===== src/rtl/osc_result_framer_pkg.sv =====
// osc_result_framer_pkg: shared ASCII constants, framer state type and frame-length helper
package osc_result_framer_pkg;
  typedef enum logic {IDLE, EMIT} state_t;
  localparam logic [7:0] ASCII_0 = 8'h30;
  localparam logic [7:0] ASCII_A = 8'h41;
  localparam logic [7:0] COLON   = 8'h3A;
  localparam logic [7:0] SPACE   = 8'h20;
  localparam logic [7:0] CR      = 8'h0D;
  localparam logic [7:0] LF      = 8'h0A;
  localparam logic [7:0] CHR_H   = 8'h48;
  localparam logic [7:0] CHR_R   = 8'h52;
  function automatic int frame_len(input int num_ch, input int cnt_w, input int seq_w);
    return seq_w / 4 + 1 + num_ch * (cnt_w / 4 + 1) + 3;
  endfunction
endpackage


===== src/rtl/osc_result_framer_hex.sv =====
// osc_hex_nibble: 4-bit value to uppercase ASCII hex digit (nib_i in, chr_o out)
module osc_hex_nibble
  import osc_result_framer_pkg::*;
(
  input  logic [3:0] nib_i,
  output logic [7:0] chr_o
);
  assign chr_o = (nib_i < 4'd10) ? ASCII_0 + {4'h0, nib_i} : ASCII_A + {4'h0, nib_i} - 8'd10;
endmodule


===== src/rtl/osc_result_framer.sv =====
// osc_result_framer: formats one latched oscillator sample as an ASCII line and streams it bytewise.
//   ref_clk/rstn: clock, async active-low reset
//   smpl_valid_i/smpl_data_i/smpl_halt_i/smpl_ready_o: sample strobe input side
//   byte_valid_o/byte_data_o/byte_ready_i: byte stream to the UART
//   frame_busy_o: line in progress; drop_cnt_o: saturating count of strobes lost while busy
module osc_result_framer
  import osc_result_framer_pkg::*;
#(
  parameter int NUM_CH = 2,
  parameter int CNT_W  = 32,
  parameter int SEQ_W  = 8,
  parameter int DROP_W = 8
) (
  input  logic                    ref_clk,
  input  logic                    rstn,
  input  logic                    smpl_valid_i,
  input  logic [NUM_CH*CNT_W-1:0] smpl_data_i,
  input  logic                    smpl_halt_i,
  output logic                    smpl_ready_o,
  output logic                    byte_valid_o,
  output logic [7:0]              byte_data_o,
  input  logic                    byte_ready_i,
  output logic                    frame_busy_o,
  output logic [DROP_W-1:0]       drop_cnt_o
);
  localparam int SN    = SEQ_W / 4;
  localparam int CN    = CNT_W / 4;
  localparam int LEN   = frame_len(NUM_CH, CNT_W, SEQ_W);
  localparam int IDX_W = $clog2(LEN + 1);
  state_t                  state_q, state_d;
  logic [IDX_W-1:0]        idx_q, idx_d;
  logic [SEQ_W-1:0]        seq_q, sh_seq_q;
  logic [NUM_CH*CNT_W-1:0] sh_data_q;
  logic                    sh_halt_q;
  logic [DROP_W-1:0]       drop_q;
  logic                    accept, last;
  logic [3:0]              nib;
  logic                    is_hex;
  logic [7:0]              chr, hex_chr;
  assign frame_busy_o = state_q != IDLE;
  assign smpl_ready_o = !frame_busy_o;
  assign byte_valid_o = frame_busy_o;
  assign accept       = smpl_valid_i && smpl_ready_o;
  assign last         = idx_q == IDX_W'(LEN - 1);
  assign drop_cnt_o   = drop_q;
  assign byte_data_o  = byte_valid_o ? (is_hex ? hex_chr : chr) : 8'h00;
  osc_hex_nibble u_hex (.nib_i(nib), .chr_o(hex_chr));
  always_comb begin
    state_d = state_q;
    idx_d   = idx_q;
    if (state_q == IDLE && smpl_valid_i) begin
      state_d = EMIT;
      idx_d   = '0;
    end else if (state_q == EMIT && byte_ready_i) begin
      state_d = last ? IDLE : EMIT;
      idx_d   = last ? '0 : idx_q + IDX_W'(1);
    end
  end
  // Field decoder: byte index -> either a hex nibble of seq/channel or a fixed character.
  always_comb begin
    int i, b;
    i      = 32'(idx_q);
    b      = 0;
    nib    = '0;
    is_hex = 1'b0;
    chr    = 8'h00;
    if (i < SN) begin
      is_hex = 1'b1;
      nib    = sh_seq_q[(SN-1-i)*4 +: 4];
    end
    if (i == SN) chr = COLON;
    for (int c = 0; c < NUM_CH; c++) begin
      b = SN + 1 + c * (CN + 1);
      if (i >= b && i < b + CN) begin
        is_hex = 1'b1;
        nib    = sh_data_q[c*CNT_W + (CN-1-(i-b))*4 +: 4];
      end
      if (i == b + CN) chr = SPACE;
    end
    if (i == LEN - 3) chr = sh_halt_q ? CHR_H : CHR_R;
    if (i == LEN - 2) chr = CR;
    if (i == LEN - 1) chr = LF;
  end
  always_ff @(posedge ref_clk or negedge rstn) begin
    if (!rstn) begin
      state_q   <= IDLE;
      idx_q     <= '0;
      seq_q     <= '0;
      sh_seq_q  <= '0;
      sh_data_q <= '0;
      sh_halt_q <= 1'b0;
      drop_q    <= '0;
    end else begin
      state_q <= state_d;
      idx_q   <= idx_d;
      if (accept) begin
        sh_seq_q  <= seq_q;
        sh_data_q <= smpl_data_i;
        sh_halt_q <= smpl_halt_i;
        seq_q     <= seq_q + SEQ_W'(1);
      end
      if (smpl_valid_i && !smpl_ready_o && drop_q != '1) drop_q <= drop_q + DROP_W'(1);
    end
  end
endmodule


===== config.mk =====
export PLATFORM = ihp-sg13g2
export DESIGN_NAME = osc_result_framer
export DESIGN_NICKNAME = d
export VERILOG_FILES = /design/src/rtl/osc_result_framer_pkg.sv /design/src/rtl/osc_result_framer_hex.sv /design/src/rtl/osc_result_framer.sv
export SDC_FILE = /design/constraint.sdc
export NUM_CORES = 1
export LEC_CHECK = 0
export ABC_AREA = 1
export ABC_CLOCK_PERIOD_IN_PS = 3900
export BUFFER_PORTS_ARGS = -buffer_cell sg13g2_buf_2
export CELL_PAD_IN_SITES_DETAIL_PLACEMENT = 0
export CELL_PAD_IN_SITES_GLOBAL_PLACEMENT = 1
export CORE_MARGIN = 20
export CORE_UTILIZATION = 47
export CTS_CLUSTER_SIZE = 7
export DETAILED_ROUTE_END_ITERATION = 7
export PLACE_DENSITY = 0.87
export SLEW_MARGIN = 20
export SYNTH_ARGS = -nofsm -noshare
export SYNTH_HDL_FRONTEND = slang
export SYNTH_SLANG_ARGS = --single-unit

===== constraint.sdc =====
create_clock -name ref_clk -period 3.9 [get_ports ref_clk]
set_clock_uncertainty 0.2 [all_clocks]
set_input_delay 0.39 -clock ref_clk [delete_from_list [all_inputs] [get_ports ref_clk]]
set_output_delay 0.39 -clock ref_clk [all_outputs]
set_load 0.005 [all_outputs]

==> results of run 1 <==
[per-layer routing]
metal,share of wire,wire (um)
Metal2,0.56,9180
Metal4,0.025,418
Metal3,0.41,6790
Metal5,0,0
[cells by family after synthesis]
kind of cell,after synthesis
XOR/XNOR,10
AO/OA/AOI/OAI,55
multiplexers,64
buffers and inverters,59
AND/OR/NAND/NOR,194
flip-flops,95
other,1
[worst min path at each step]
stage | start | endpoint | slack (ns) | cells past startpoint
after floorplan | seq_q[7]$_DFFE_PN0P_ | seq_q[7]$_DFFE_PN0P_ | 0.06 | 1
after global placement | seq_q[7]$_DFFE_PN0P_ | seq_q[7]$_DFFE_PN0P_ | 0.07 | 1
after detailed placement | seq_q[4]$_DFFE_PN0P_ | seq_q[4]$_DFFE_PN0P_ | 0.08 | 1
after CTS | smpl_halt_i | sh_halt_q$_DFFE_PN0P_ | 0.02 | 3
after global routing | smpl_data_i[28] | sh_data_q[28]$_DFFE_PN0P_ | 0.0005 | 2
final | smpl_halt_i | sh_halt_q$_DFFE_PN0P_ | 0.03 | 3
[cells in the mapped netlist (9+ instances only)]
master     n
dfrbpq_1  95
nand2_1   85
mux2_1    64
nor2_1    37
inv_1     35
nand3_1   26
a21oi_1   24
nor2b_1   16
o21ai_1   16
buf_1     11
a22oi_1   10
nor3_1     9
[power by group through the flow]
stage,sequential [mW],clock (mW),combinational (mW)
after global placement,2.05,0,0.966
after CTS,2.04,0.557,0.982
after global routing,2.07,0.586,1.09
after floorplan,1.98,0,0.741
after detailed placement,2.06,0,0.978
final,2.04,0.543,0.978
[state kept, by name, summed over array words and instances (netlist names)]
name,flops
byte_valid_o,1
drop_cnt_o,8
idx_q,5
seq_q,8
sh_data_q,64
sh_halt_q,1
sh_seq_q,8
[final cells by class]
type | count | area (sq um)
clock buffers | 17 | 392
multi-input cells | 323 | 3430
clock inverters | 1 | 5.44
flip-flops and latches | 95 | 4650
repair buffers | 126 | 1090
inverters | 37 | 220
fillers | 986 | 8040
tie cells | 1 | 7.26
[worst register-to-register path, stage by stage (launching register included)]
cell and delay (ns):
dfrbpq_1 0.23, nor2_1 0.19, buf_1 0.19, buf_1 0.19
buf_1 0.20, buf_1 0.23, mux2_1 0.20
[metrics by stage]
stage | area (sq um) | hold WS [ns] | worst slack, ns | cells
after global placement | 9370 | 0.0719 | 1.43 | 580
final | 9800 | 0.0312 | 1.09 | 600
after CTS | 9770 | 0.0168 | 1.04 | 598
after detailed placement | 9370 | 0.0778 | 1.42 | 580
after floorplan | 8590 | 0.0602 | 2.14 | 478
after global routing | 9800 | 0.000494 | 0.822 | 600
[cells in the final DEF, fill, tap and decap left out]
master,n
a22oi_1,10
nor2_1,37
a21oi_2,1
buf_2,86
and2_1,1
and3_1,1
a21oi_1,24
xor2_1,4
buf_1,38
nand2b_2,1
nor2_2,7
nand2_1,85
nor2b_2,1
tielo,1
dfrbpq_1,95
nand3_1,26
a21o_1,2
buf_4,1
inv_8,1
nand2_2,8
inv_4,1
buf_8,16
inv_1,36
dlygate4sd3_1,2
xnor2_1,6
a221oi_1,2
nor3_2,1
o21ai_1,16
nor2b_1,16
mux2_1,64
nor4_1,1
nor3_1,9
[what timing repair did]
item                                    in CTS  in global routing
endpoints found under the setup margin       0                  0
gates resized for setup                      0                  0
endpoints found under the hold margin        0                  2
hold buffers                                 0                  2
==> results.md, run 1 <==
- The register-to-register setup slack is 2.14 ns.
- The routed design has 16.4 mm of wire.
- The synthesized design contains 95 register bits.
- By area, the combinational part of the netlist is dominated by simple AND/OR/NAND/NOR gates.
- The highest achievable clock rate is 356 MHz.
- The number of placed I/O pins is 88.
- The total count of hold-check failures in the final report is 0.
- The fraction of the mapped netlist area in compound gates came to 0.0629.
- Buffers inserted during clock tree synthesis total 17.
- The total DRC errors in the routed layout is 0.
- The antenna cell count is 0.
- TritonCTS built the clock tree.
- The simple-gate area share of the yosys netlist is 0.185.
- The sum of net half-perimeters after detailed placement is 13.3 mm.
- The fraction of synthesized area in multiplexers is 0.135.
- The share of the Yosys chip area taken by registers is 0.542.
- The slowest cell on the critical path is dfrbpq_1.
- The share of total power dissipated in the clock network is 0.153.
- The number of post-CTS setup repair buffers is 0.
- In the post-synthesis netlist, the biggest area contributors are dfrbpq_1 (54%), mux2_1 (14%), nand2_1 (7.2%).
- In this run the horizontal extent of the chip is 175 um.
- The number of warnings issued by yosys is 1.
- The xor and xnor fraction of the mapped netlist area is 0.0169.
- The number of vias per cell after detailed routing is 5.86.
- The total vias in the final route is 3,515.
- Of the total power, the share spent switching nets is 0.255.
- The total design power is 3.56 mW.
- The proportion of power drawn by flip-flops and latches is 0.572.
- The initialized floorplan defines 35 standard-cell rows.
- The number of different library cells used by synthesis comes to 32.
- The clock tree synthesis step divided the H-tree into 4 levels.
- In this run the worst hold path is classified as in2reg.
- The share of total power dissipated in combinational logic is 0.275.
- The category of the worst setup path launch point is a register.
- Setup violations remaining at the end of the flow were counted as 0.
- The tree is rooted in a buf_4.
- The cell with the most instances on the worst path is nor2_1.
- The area overhead of the layout relative to synthesis is 14.0%.
- The critical path runs through a total of 17 cells.
- In this run the deepest clock path goes through 2 buffers.
- The per-cell routed wire length is 27.3 um.
- Entering global routing, the biggest net connects 17 pins.
- The first global-routing pass estimated 25.6 mm of wire.
- The region available for standard cell placement spans 17,800 sq um.
- At the worst endpoint, the arrival time is 2.22 ns.
- The starting utilization of the core area is 0.482.
- The final global-route overflow total is 0.
- STA puts the critical path data required time at 3.31 ns.
- The net count reported at finish is 670.
- IR analysis of the VDD net gives a maximum drop of 4.04 mV.
- The clock period minus final worst setup slack is 2.81 ns.
- For this block, the initial DRC count from the detailed router was 248.
- The number of nets handed over by synthesis was 547.
- In this run the critical register-to-register path is captured at sh_data_q[26]$_DFFE_PN0P_.
- The layer flagged by global routing as most heavily used is Metal2.
- The switching power total is 0.907 mW.
- The post-CTS clock slew at the launch and capture registers of the worst setup and hold paths is 0.04 ns.
- The start-to-end type of the worst setup path is reg2out.
- The synthesized area is 8590 sq um.
- In the global route stage, Metal2 resource usage came out at 0.195.
- The worst setup path is captured at an output port.
- The max-fanout violation count is 1.
- The flow ran to the end, but the final reports show violations.
- For the pin with the worst max-slew slack, the measured transition is 0.294 ns.
- Averaged over all synthesized cells, the footprint is 18.0 sq um.
- The number of slew-limit violations in the final report is 0.
- The weighted congestion at the end of routability-driven global placement is 0.514.
- The path depth of the worst reg2reg path is 6.
- The die is 175 um tall.
- The clock insertion delay at the later pin of the skew report is 0.34 ns.
- The via count of the first global-routing pass is 3,800.
- In the final timing run, aggregate negative setup slack is 0 ns.
- The ratio of total power to cell area is 363 nW/um^2.
- The die outline area is 30,700 sq um.
- The critical path contains buffers and inverters numbering 4 combined.
- The analysis attributes to cell leakage a power of 557 nW.
- The number of input and output port buffers inserted is 86.
- The top cell family by delay on the critical path is simple AND/OR/NAND/NOR gates.
- In the global route stage, Metal4 resource usage came out at 0.000738.
- The number of iterations in the first detailed-routing pass is 4.
- The number of routed nets with antenna violations is 0.
- For this run, global-route usage on Metal3 was measured as 0.110.
- In the global route stage, overall resource usage came out at 0.0739.
- In this run the worst setup path begins at idx_q[1]$_DFFE_PN0P_.
- The critical path goes through buf_1, inv_4, nor2_1, buf_1, nand2_1, o21ai_1, nor2_1, nor2b_1, nor2_1, nor2b_1, nor2_2, nand2_2, nand3_1, nand2_1, nor2b_2, nor2_2, buf_2.
- During tapcell insertion the tool placed 0 well taps.
- The number of antenna violations at the first check in global routing is 0.
- The checks that failed: fanout limit.
- Setup repair after global routing left no endpoint under its margin.
- In this run the critical register-to-register path is launched from byte_valid_o$_DFFE_PN0P_.
- Along the worst path, the maximum fanout reaches 7.
- The internal portion of the total power is 2.65 mW.
- Dividing the final minimum period by the clock period gives 0.720.
- The biggest area contributor in the post-synthesis netlist is dfrbpq_1.
- In this run the worst setup path terminates at byte_data_o[0].
- The tool flagged a number of max-cap violations equal to 0.
- The critical path's largest stage delay is 0.26 ns.
- The cell count after synthesis came out at 478.
- For this run, the leading register cell type out of synthesis is dfrbpq_1.
- The final standard cell utilization of the core is 0.549.
- The share of synthesized area in the top cell type comes to 0.542.
- The worst pin sits at a relative slew slack of 0.883.
- The clock net in this run drives a total of 95 sinks.
- In the final layout, the share of cells above drive strength 1 is 0.207.
Power figures use the tool's default switching activity.
==> inputs of run 2 (changes only) <==
--- a/config.mk
+++ b/config.mk
@@ -6,15 +6,15 @@
 export NUM_CORES = 1
 export LEC_CHECK = 0
 export ABC_AREA = 1
-export ABC_CLOCK_PERIOD_IN_PS = 3900
+export ABC_CLOCK_PERIOD_IN_PS = 2400
 export BUFFER_PORTS_ARGS = -buffer_cell sg13g2_buf_2
 export CELL_PAD_IN_SITES_DETAIL_PLACEMENT = 0
 export CELL_PAD_IN_SITES_GLOBAL_PLACEMENT = 1
 export CORE_MARGIN = 20
-export CORE_UTILIZATION = 47
+export CORE_UTILIZATION = 41
 export CTS_CLUSTER_SIZE = 7
 export DETAILED_ROUTE_END_ITERATION = 7
-export PLACE_DENSITY = 0.87
+export PLACE_DENSITY = 0.81
 export SLEW_MARGIN = 20
 export SYNTH_ARGS = -nofsm -noshare
 export SYNTH_HDL_FRONTEND = slang
==> constraint.sdc (replaced) <==
create_clock -name ref_clk -period 2.4 [get_ports ref_clk]
set_clock_uncertainty 0.2 [all_clocks]
set_input_delay 0.24 -clock ref_clk [delete_from_list [all_inputs] [get_ports ref_clk]]
set_output_delay 0.24 -clock ref_clk [all_outputs]
set_load 0.005 [all_outputs]
==> run 2 against run 1 <==
  * The run still ends with fanout limit unresolved
  * Flip-flop and latch count stayed put
  * Core utilization is 1.2 points higher
  * Worst setup slack worse by 0.94 ns
  * Cell area is 16% higher
  * Total power is 84% higher
  * Sequential power is 63% higher
  * Cell count is 13% higher
  * Clock power grew to 2.7 times the previous value
  * Global-route usage is 0.066 points higher
  * Clock-buffer cell count stayed put
  * First-iteration DRC count is 9.3% lower
  * Largest power group unchanged
==> results.md, run 2 (synthesized netlist as in run 1, its figures left out) <==
- The data arrival time of the worst path is 1.81 ns (was 2.22 ns).
- The worst flop-to-flop path startpoint is byte_valid_o$_DFFE_PN0P_ (unchanged).
- The category of the worst setup path launch point is a register (unchanged).
- Outcome: finished with violations (unchanged).
- The number of levels the H-tree was split into came to 4 (unchanged).
- The number of routed nets with antenna violations is 0 (unchanged).
- The worst slew margin relative to its limit is 0.859 (was 0.883).
- The number of buffers on the longest clock path came to 2 (unchanged).
- The critical path capture point is byte_data_o[4] (was byte_data_o[0]).
- The starting utilization of the core area came to 0.425 (was 0.482).
- The clock tree from TritonCTS is built (unchanged).
- Critical-path cell list: buf_2, nor2_2, buf_1, nand2_1, nand2_1, nor2_1, nand2_2, nand2_2, nor2_1, nor3_2, nand2_2, nand2_2, nand2b_2, a21oi_1, buf_2 (was buf_1, inv_4, nor2_1, buf_1, nand2_1, o21ai_1, nor2_1, nor2b_1, nor2_1, nor2b_1, nor2_2, nand2_2, nand3_1, nand2_1, nor2b_2, nor2_2, buf_2).
- The worst hold-check path type is in2reg (unchanged).
- The number of clock buffers inserted by TritonCTS was 17 (unchanged).
- The inserted tap cell count was 0 (unchanged).
- The maximum net fanout on the critical path came to 8 (was 7).
- The number of setup violations in the final report is 0 (unchanged).
- The clock period minus final worst setup slack is 2.25 ns.
- The global-route wire length before repair is 28.4 mm (was 25.6 mm).
- The register with the most flip-flops is sh_data_q (unchanged).
- The worst-margin pin slew was 0.353 ns (was 0.294 ns).
- The number of clock sinks is 95 (unchanged).
- The maximum number of pins on one net before global-route repair is 17 (unchanged).
- The top cell family by delay on the critical path is simple AND/OR/NAND/NOR gates (unchanged).
- The antenna cell count is 0 (unchanged).
- The die boundary width came to 185 um (was 175 um).
- The accumulated negative setup slack came to 0 ns (unchanged).
- The capture point of the worst reg-to-reg path is sh_data_q[60]$_DFFE_PN0P_ (was sh_data_q[26]$_DFFE_PN0P_).
- The static leakage power came to 642 nW (was 557 nW).
- The total count of hold-check failures in the final report was 0 (unchanged).
- The number of vias per cell after detailed routing was 5.82 (was 5.86).
- The path depth of the worst reg2reg path came to 4 (was 6).
- Of the available clock period, the critical path in the final layout requires 0.936.
- The area of the placeable core is 20,200 sq um (was 17,800 sq um).
- The total non-filler cell area in the finished layout is 11,300 sq um (was 9800 sq um).
- The most common cell after layout, fill and taps aside is dfrbpq_1 (unchanged).
- The vertical extent of the die came to 185 um (was 175 um).
- The slowest cell on the critical path is dfrbpq_2 (was dfrbpq_1).
- The net count reported at finish is 745 (was 670).
- The critical path endpoint category is an output port (unchanged).
- The cell with the most instances on the worst path was nand2_2 (was nor2_1).
- RSZ-0062 raised after global routing: false (unchanged).
- The ratio of total power to cell area was 577 nW/um^2 (was 363 nW/um^2).
- The critical path's largest stage delay is 0.23 ns (was 0.26 ns).
- The max-fanout violation count was 1 (unchanged).
- The via count of the first global-routing pass was 4,162 (was 3,800).
- The number of placed I/O pins came to 88 (unchanged).
- The final-layout fill cell count is 1,080 (was 986).
- The post-CTS clock slew at the launch and capture registers of the worst setup and hold paths came to 0.03 ns (was 0.04 ns).
- Highest-count cells in the layout ignoring fill and taps: dfrbpq_1 (93), buf_2 (92), nand2_1 (85) (was dfrbpq_1 (95), buf_2 (86), nand2_1 (85)).
- The clock insertion delay at the later pin of the skew report came to 0.30 ns (was 0.34 ns).
- The worst path required time is 1.96 ns (was 3.31 ns).
- The number of max-cap violations was 0 (unchanged).
- The highest achievable clock rate is 445 MHz.
- The overall fraction of global-route tracks in use is 0.0745 (was 0.0739).
- The number of input and output port buffers inserted was 86 (unchanged).
- The weighted congestion at the end of routability-driven global placement came to 0.510 (was 0.514).
- The launch point of the critical path is idx_q[1]$_DFFE_PN0P_ (unchanged).
- The per-cell routed wire length is 26.9 um (was 27.3 um).
- The start-to-end type of the worst setup path is reg2out (unchanged).
- The violation count after the first detailed-routing iteration is 225 (was 248).
- Violated checks: fanout limit (unchanged).
- The number of flip-flops in the largest register was 64 (unchanged).
- The total vias in the final route came to 3,931 (was 3,515).
- The clock root buffer master was buf_8 (was buf_4).
- The number of iterations in the first detailed-routing pass is 4 (unchanged).
- The final routed wirelength across all metal layers is 18.2 mm (was 16.4 mm).
- The total DRC errors in the routed layout came to 0 (unchanged).
- The total design power is 6.54 mW (was 3.56 mW).
- The die outline area was 34,100 sq um (was 30,700 sq um).
- The final global-route overflow total came to 0 (unchanged).
- The register-to-register setup slack is 0.79 ns (was 2.14 ns).
- The placed instance area was 9420 sq um (was 9370 sq um).
- The startpoint of the most critical hold path is byte_ready_i (was smpl_halt_i).
- The sum of buffers and inverters on the critical path is 3 (was 4).
- The worst supply voltage drop on vdd is 11.6 mV (was 4.04 mV).
- The cell row count is 37 (was 35).
- The total number of cells along the worst setup path is 15 (was 17).
- The number of slew-limit violations in the final report was 0 (unchanged).
- The number of antenna violations at the first check in global routing is 0 (unchanged).
- The sum of net half-perimeters after detailed placement was 13.8 mm (was 13.3 mm).
- The fraction of final layout cells sized beyond drive strength 1 is 0.201 (was 0.207).
- The area overhead of the layout relative to synthesis is 31.9% (was 14.0%).
## run 2: cell types whose count changed in the layout (fill, tap and decap cells not counted), moves of 2 or more
cell / before / now
dlygate4sd3_1: 2 / 67
buf_16: 0 / 16
buf_8: 16 / 2
buf_2: 86 / 92
buf_1: 38 / 41
dfrbpq_1: 95 / 93
dfrbpq_2: 0 / 2
nor2_1: 37 / 35
nor2_2: 7 / 9
## run 2: final cells by class
| cell class | instances | area [sq um] | share of cell area |
|---|---|---|---|
| inverter | 37 | 221 | 0.0195 |
| tie | 1 | 7.26 | 0.000640 |
| clock inverter | 1 | 5.44 | 0.000480 |
| timing repair buffer | 201 | 2250 | 0.199 |
| sequential | 95 | 4660 | 0.411 |
| multi-input combinational | 323 | 3440 | 0.304 |
| clock buffer | 17 | 749 | 0.0661 |
## run 2: tightest hold or removal path: cells and delay by family
family,cells,cell delay [ns]
and+or+nand+nor,2,0.15
AOI/OAI and AO/OA,1,0.04
buffers and inverters,1,0.06
## run 2: per-layer routing
layer	vias up	global-route usage	part of all wire	routed length, um
Metal5	-	0	0	0
Metal4	0	0	0.029	524
Metal3	78	0.104	0.39	7080
Metal2	1794	0.206	0.58	10600
Metal1	2059	-	-	-
## run 2: where the power goes
group | internal, mW | switching, mW
Combinational | 0.863 | 0.876
Sequential | 3.04 | 0.286
Clock | 0.998 | 0.474
Total | 4.90 | 1.64
## run 2: timing repair
| item | in CTS | in global routing |
|---|---|---|
| hold endpoints to repair | 67 | 0 |
| pin swaps | 0 | 3 |
| resized for setup | 1 | 9 |
| hold buffers | 67 | 0 |
| setup buffers | 0 | 4 |
| endpoints found under the setup margin | 4 | 7 |
## run 2: how the worst min path moves through the flow
stage / cells past startpoint / endpoint
after floorplan: 1 / seq_q[7]$_DFFE_PN0P_
after global placement: 1 / seq_q[4]$_DFFE_PN0P_
after detailed placement: 1 / seq_q[4]$_DFFE_PN0P_
after CTS: 5 / idx_q[4]$_DFFE_PN0P_
after global routing: 5 / idx_q[4]$_DFFE_PN0P_
final: 4 / byte_valid_o$_DFFE_PN0P_
## run 2: through the flow
step,util,setup WS [ns],std cells,hold WS (ns)
after floorplan,-,0.787,478,0.0602
after global placement,0.466,0.323,586,0.0723
after detailed placement,0.466,0.311,586,0.0785
after CTS,0.558,0.0189,671,0.0409
after global routing,0.561,0.00741,675,0.0547
final,0.561,0.154,675,0.0498
==> inputs of run 3 (changes only) <==
--- a/config.mk
+++ b/config.mk
@@ -10,7 +10,6 @@
 export BUFFER_PORTS_ARGS = -buffer_cell sg13g2_buf_2
 export CELL_PAD_IN_SITES_DETAIL_PLACEMENT = 0
 export CELL_PAD_IN_SITES_GLOBAL_PLACEMENT = 1
-export CORE_MARGIN = 20
 export CORE_UTILIZATION = 41
 export CTS_CLUSTER_SIZE = 7
 export DETAILED_ROUTE_END_ITERATION = 7
==> run 3 against run 2 <==
  * The flow still finishes with violations (fanout limit)
  * Clock-buffer cell count unchanged
  * Global-route usage increased by 0.39 points
  * Cell area decreased by 0.50%
  * Die area decreased by 5.3%
  * Core utilization decreased by 0.28 points
  * Worst setup slack improved by 0.041 ns
  * Via count increased by 0.28%
==> results.md, run 3 (synthesized netlist as in run 1, its figures left out) <==
- The number of flip-flops in the largest register was 64 (unchanged).
- The switching share of power came to 0.247 (was 0.250).
- The worst supply voltage drop on vdd is 25.0 mV (was 11.6 mV).
- The total DRC errors in the routed layout is 0 (unchanged).
- The top cell family by delay on the critical path was simple AND/OR/NAND/NOR gates (unchanged).
- The area overhead of the layout relative to synthesis is 31.2% (was 31.9%).
- The number of iterations in the first detailed-routing pass came to 4 (unchanged).
- The worst hold slack is 0.0392 ns (was 0.0498 ns).
- The antenna cell count is 0 (unchanged).
- The post-CTS clock slew at the launch and capture registers of the worst setup and hold paths is 0.03 ns (about the same).
- The number of setup violations in the final report is 0 (unchanged).
- The total vias in the final route came to 3,942 (was 3,931).
- The sum of net half-perimeters after detailed placement is 13.4 mm (was 13.8 mm).
- The internal power component was 4.88 mW (was 4.90 mW).
- The per-cell routed wire length is 27.0 um (was 26.9 um).
- The final routed wirelength across all metal layers is 18.1 mm (was 18.2 mm).
- The number of routed nets with antenna violations is 0 (unchanged).
- The total number of cells along the worst setup path is 15 (unchanged).
- The slowest cell on the critical path is dfrbpq_2 (unchanged).
- The total non-filler cell area in the finished layout is 11,300 sq um (about the same).
- The highest achievable clock rate is 454 MHz (was 445 MHz).
- The combinational power share is 0.261 (was 0.266).
- The die outline area is 32,300 sq um (was 34,100 sq um).
- The worst-margin pin slew came to 0.360 ns (was 0.353 ns).
- The maximum number of pins on one net before global-route repair is 17 (unchanged).
- The final global-route overflow total was 0 (unchanged).
- The register with the most flip-flops is sh_data_q (unchanged).
- The proportion of power drawn by flip-flops and latches is 0.512 (was 0.508).
- The number of input and output port buffers inserted is 86 (unchanged).
- The number of clock sinks came to 95 (unchanged).
- The static leakage power is 648 nW (was 642 nW).
- The global-route wire length before repair is 28.1 mm (was 28.4 mm).
- The cell row count was 37 (unchanged).
- The total count of hold-check failures in the final report is 0 (unchanged).
- The part of the total power dissipated in the clock network came to 0.227 (was 0.225).
- The number of placed I/O pins is 88 (unchanged).
- The number of antenna violations at the first check in global routing is 0 (unchanged).
- The worst path required time is 1.96 ns (about the same).
- The via count of the first global-routing pass came to 4,199 (was 4,162).
- The net count reported at finish is 740 (was 745).
- The critical path endpoint category is an output port (unchanged).
- The clock tree from TritonCTS is built (unchanged).
- The clock insertion delay at the later pin of the skew report is 0.30 ns (about the same).
- The ratio of total power to cell area is 575 nW/um^2 (was 577 nW/um^2).
- The hold path depth is 4 (unchanged).
- The placed instance area is 9400 sq um (was 9420 sq um).
- The inserted tap cell count is 0 (unchanged).
- The number of max-cap violations is 0 (unchanged).
- The starting utilization of the core area was 0.425 (unchanged).
- The portion of the clock cycle consumed by the worst path in the final layout is 0.919 (was 0.936).
- The vertical extent of the die was 180 um (was 185 um).
- The worst hold-check path type is in2reg (unchanged).
- The switching power total is 1.60 mW (was 1.64 mW).
- The sum of buffers and inverters on the critical path is 3 (unchanged).
- The start-to-end type of the worst setup path is reg2out (unchanged).
- RSZ-0062 raised after global routing: false (unchanged).
- The area of the placeable core is 20,200 sq um (unchanged).
- The critical path's largest stage delay is 0.23 ns (about the same).
- The number of vias per cell after detailed routing is 5.88 (was 5.82).
- The path depth of the worst reg2reg path is 4 (unchanged).
- The number of levels the H-tree was split into is 4 (unchanged).
- The number of buffers on the longest clock path is 2 (unchanged).
- The data arrival time of the worst path is 1.76 ns (was 1.81 ns).
- The clock root buffer master is buf_8 (unchanged).
- The maximum net fanout on the critical path is 8 (unchanged).
- The number of clock buffers inserted by TritonCTS is 17 (unchanged).
- Violated checks: fanout limit (unchanged).
- The clock period minus final worst setup slack is 2.20 ns (was 2.25 ns).
- The weighted congestion at the end of routability-driven global placement is 0.498 (was 0.510).
- The accumulated negative setup slack was 0 ns (unchanged).
- The die boundary width is 180 um (was 185 um).
- The fraction of final layout cells sized beyond drive strength 1 is 0.200 (was 0.201).
- The worst slew margin relative to its limit is 0.856 (was 0.859).
- Critical-path cell list: buf_1, buf_1, nand2_1, o21ai_1, nor2_1, nor2b_1, nor2_1, nor2b_1, nor2_2, nand2_2, nand3_1, nand2_1, nor2b_2, nor2_2, buf_2 (was buf_2, nor2_2, buf_1, nand2_1, nand2_1, nor2_1, nand2_2, nand2_2, nor2_1, nor3_2, nand2_2, nand2_2, nand2b_2, a21oi_1, buf_2).
- The number of slew-limit violations in the final report is 0 (unchanged).
- The overall fraction of global-route tracks in use was 0.0784 (was 0.0745).
- The category of the worst setup path launch point is a register (unchanged).
- Outcome: finished with violations (unchanged).
- Highest-count cells in the layout ignoring fill and taps: dfrbpq_1 (93), buf_2 (93), nand2_1 (85) (was dfrbpq_1 (93), buf_2 (92), nand2_1 (85)).
- The max-fanout violation count was 1 (unchanged).
- The violation count after the first detailed-routing iteration is 191 (was 225).
-- run 3: changes by cell type in the layout (fill, tap and decap cells not counted) --
cell,before,now
buf_1,41,36
buf_2,92,93
buf_8,2,1
inv_1,35,36
inv_2,1,0
nor2_1,35,36
nor2_2,9,8
-- run 3: stage by stage --
stage / total power [mW] / utilization / instances / setup slack, ns
after floorplan: 4.42 / - / 478 / 0.787
after CTS: 6.51 / 0.557 / 669 / 0.0299
after global placement: 4.93 / 0.465 / 584 / 0.353
after detailed placement: 4.95 / 0.465 / 584 / 0.315
final: 6.48 / 0.558 / 670 / 0.195
after global routing: 6.83 / 0.558 / 670 / 0.00504
-- run 3: repair_timing --
| item | 4_1_cts | 5_1_grt |
|---|---|---|
| hold endpoints to repair | 69 | 0 |
| gates resized for setup | 1 | 7 |
| endpoints found under the setup margin | 1 | 7 |
| pin swaps | 0 | 1 |
| setup buffers | 0 | 1 |
| hold buffers | 67 | 0 |
-- run 3: power by group through the flow --
stage | combinational, mW | clock, mW | sequential [mW]
after floorplan | 1.20 | 0 | 3.21
after global placement | 1.59 | 0 | 3.33
after detailed placement | 1.62 | 0 | 3.34
after CTS | 1.69 | 1.49 | 3.33
after global routing | 1.89 | 1.55 | 3.39
final | 1.69 | 1.47 | 3.32
-- run 3: final timing paths --
kind,end,startpoint,slack (ns)
setup / recovery,byte_data_o[0],idx_q[0]$_DFFE_PN0P_,0.20
hold / removal,byte_valid_o$_DFFE_PN0P_,byte_ready_i,0.04
setup reg to reg,sh_data_q[63]$_DFFE_PN0P_,byte_valid_o$_DFFE_PN0P_,0.76
hold reg to reg,seq_q[7]$_DFFE_PN0P_,seq_q[7]$_DFFE_PN0P_,0.08
max in group asynchronous,sh_data_q[53]$_DFFE_PN0P_,rstn,0.93
min in group asynchronous,sh_data_q[23]$_DFFE_PN0P_,rstn,0.37
-- run 3: worst register-to-register path, stage delays in order, from the launching register on --
cell	delay (ns)
dfrbpq_1	0.22
nor2_1	0.31
buf_1	0.29
buf_1	0.28
mux2_1	0.22
-- run 3: cell type report --
type                    count  area (sq um)
repair buffers            196          2200
clock buffers              17           749
flip-flops and latches     95          4660
multi-input cells         323          3440
tie cells                   1          7.26
inverters                  37           220
fillers                  1074          8930
clock inverters             1          5.44
-- run 3: per-layer routing --
| metal | vias up | routed length [um] | GRT usage |
|---|---|---|---|
| Metal5 | - | 0 | 0 |
| Metal4 | 0 | 876 | 0.00377 |
| Metal3 | 107 | 7160 | 0.112 |
| Metal2 | 1789 | 10000 | 0.209 |
| Metal1 | 2046 | - | - |
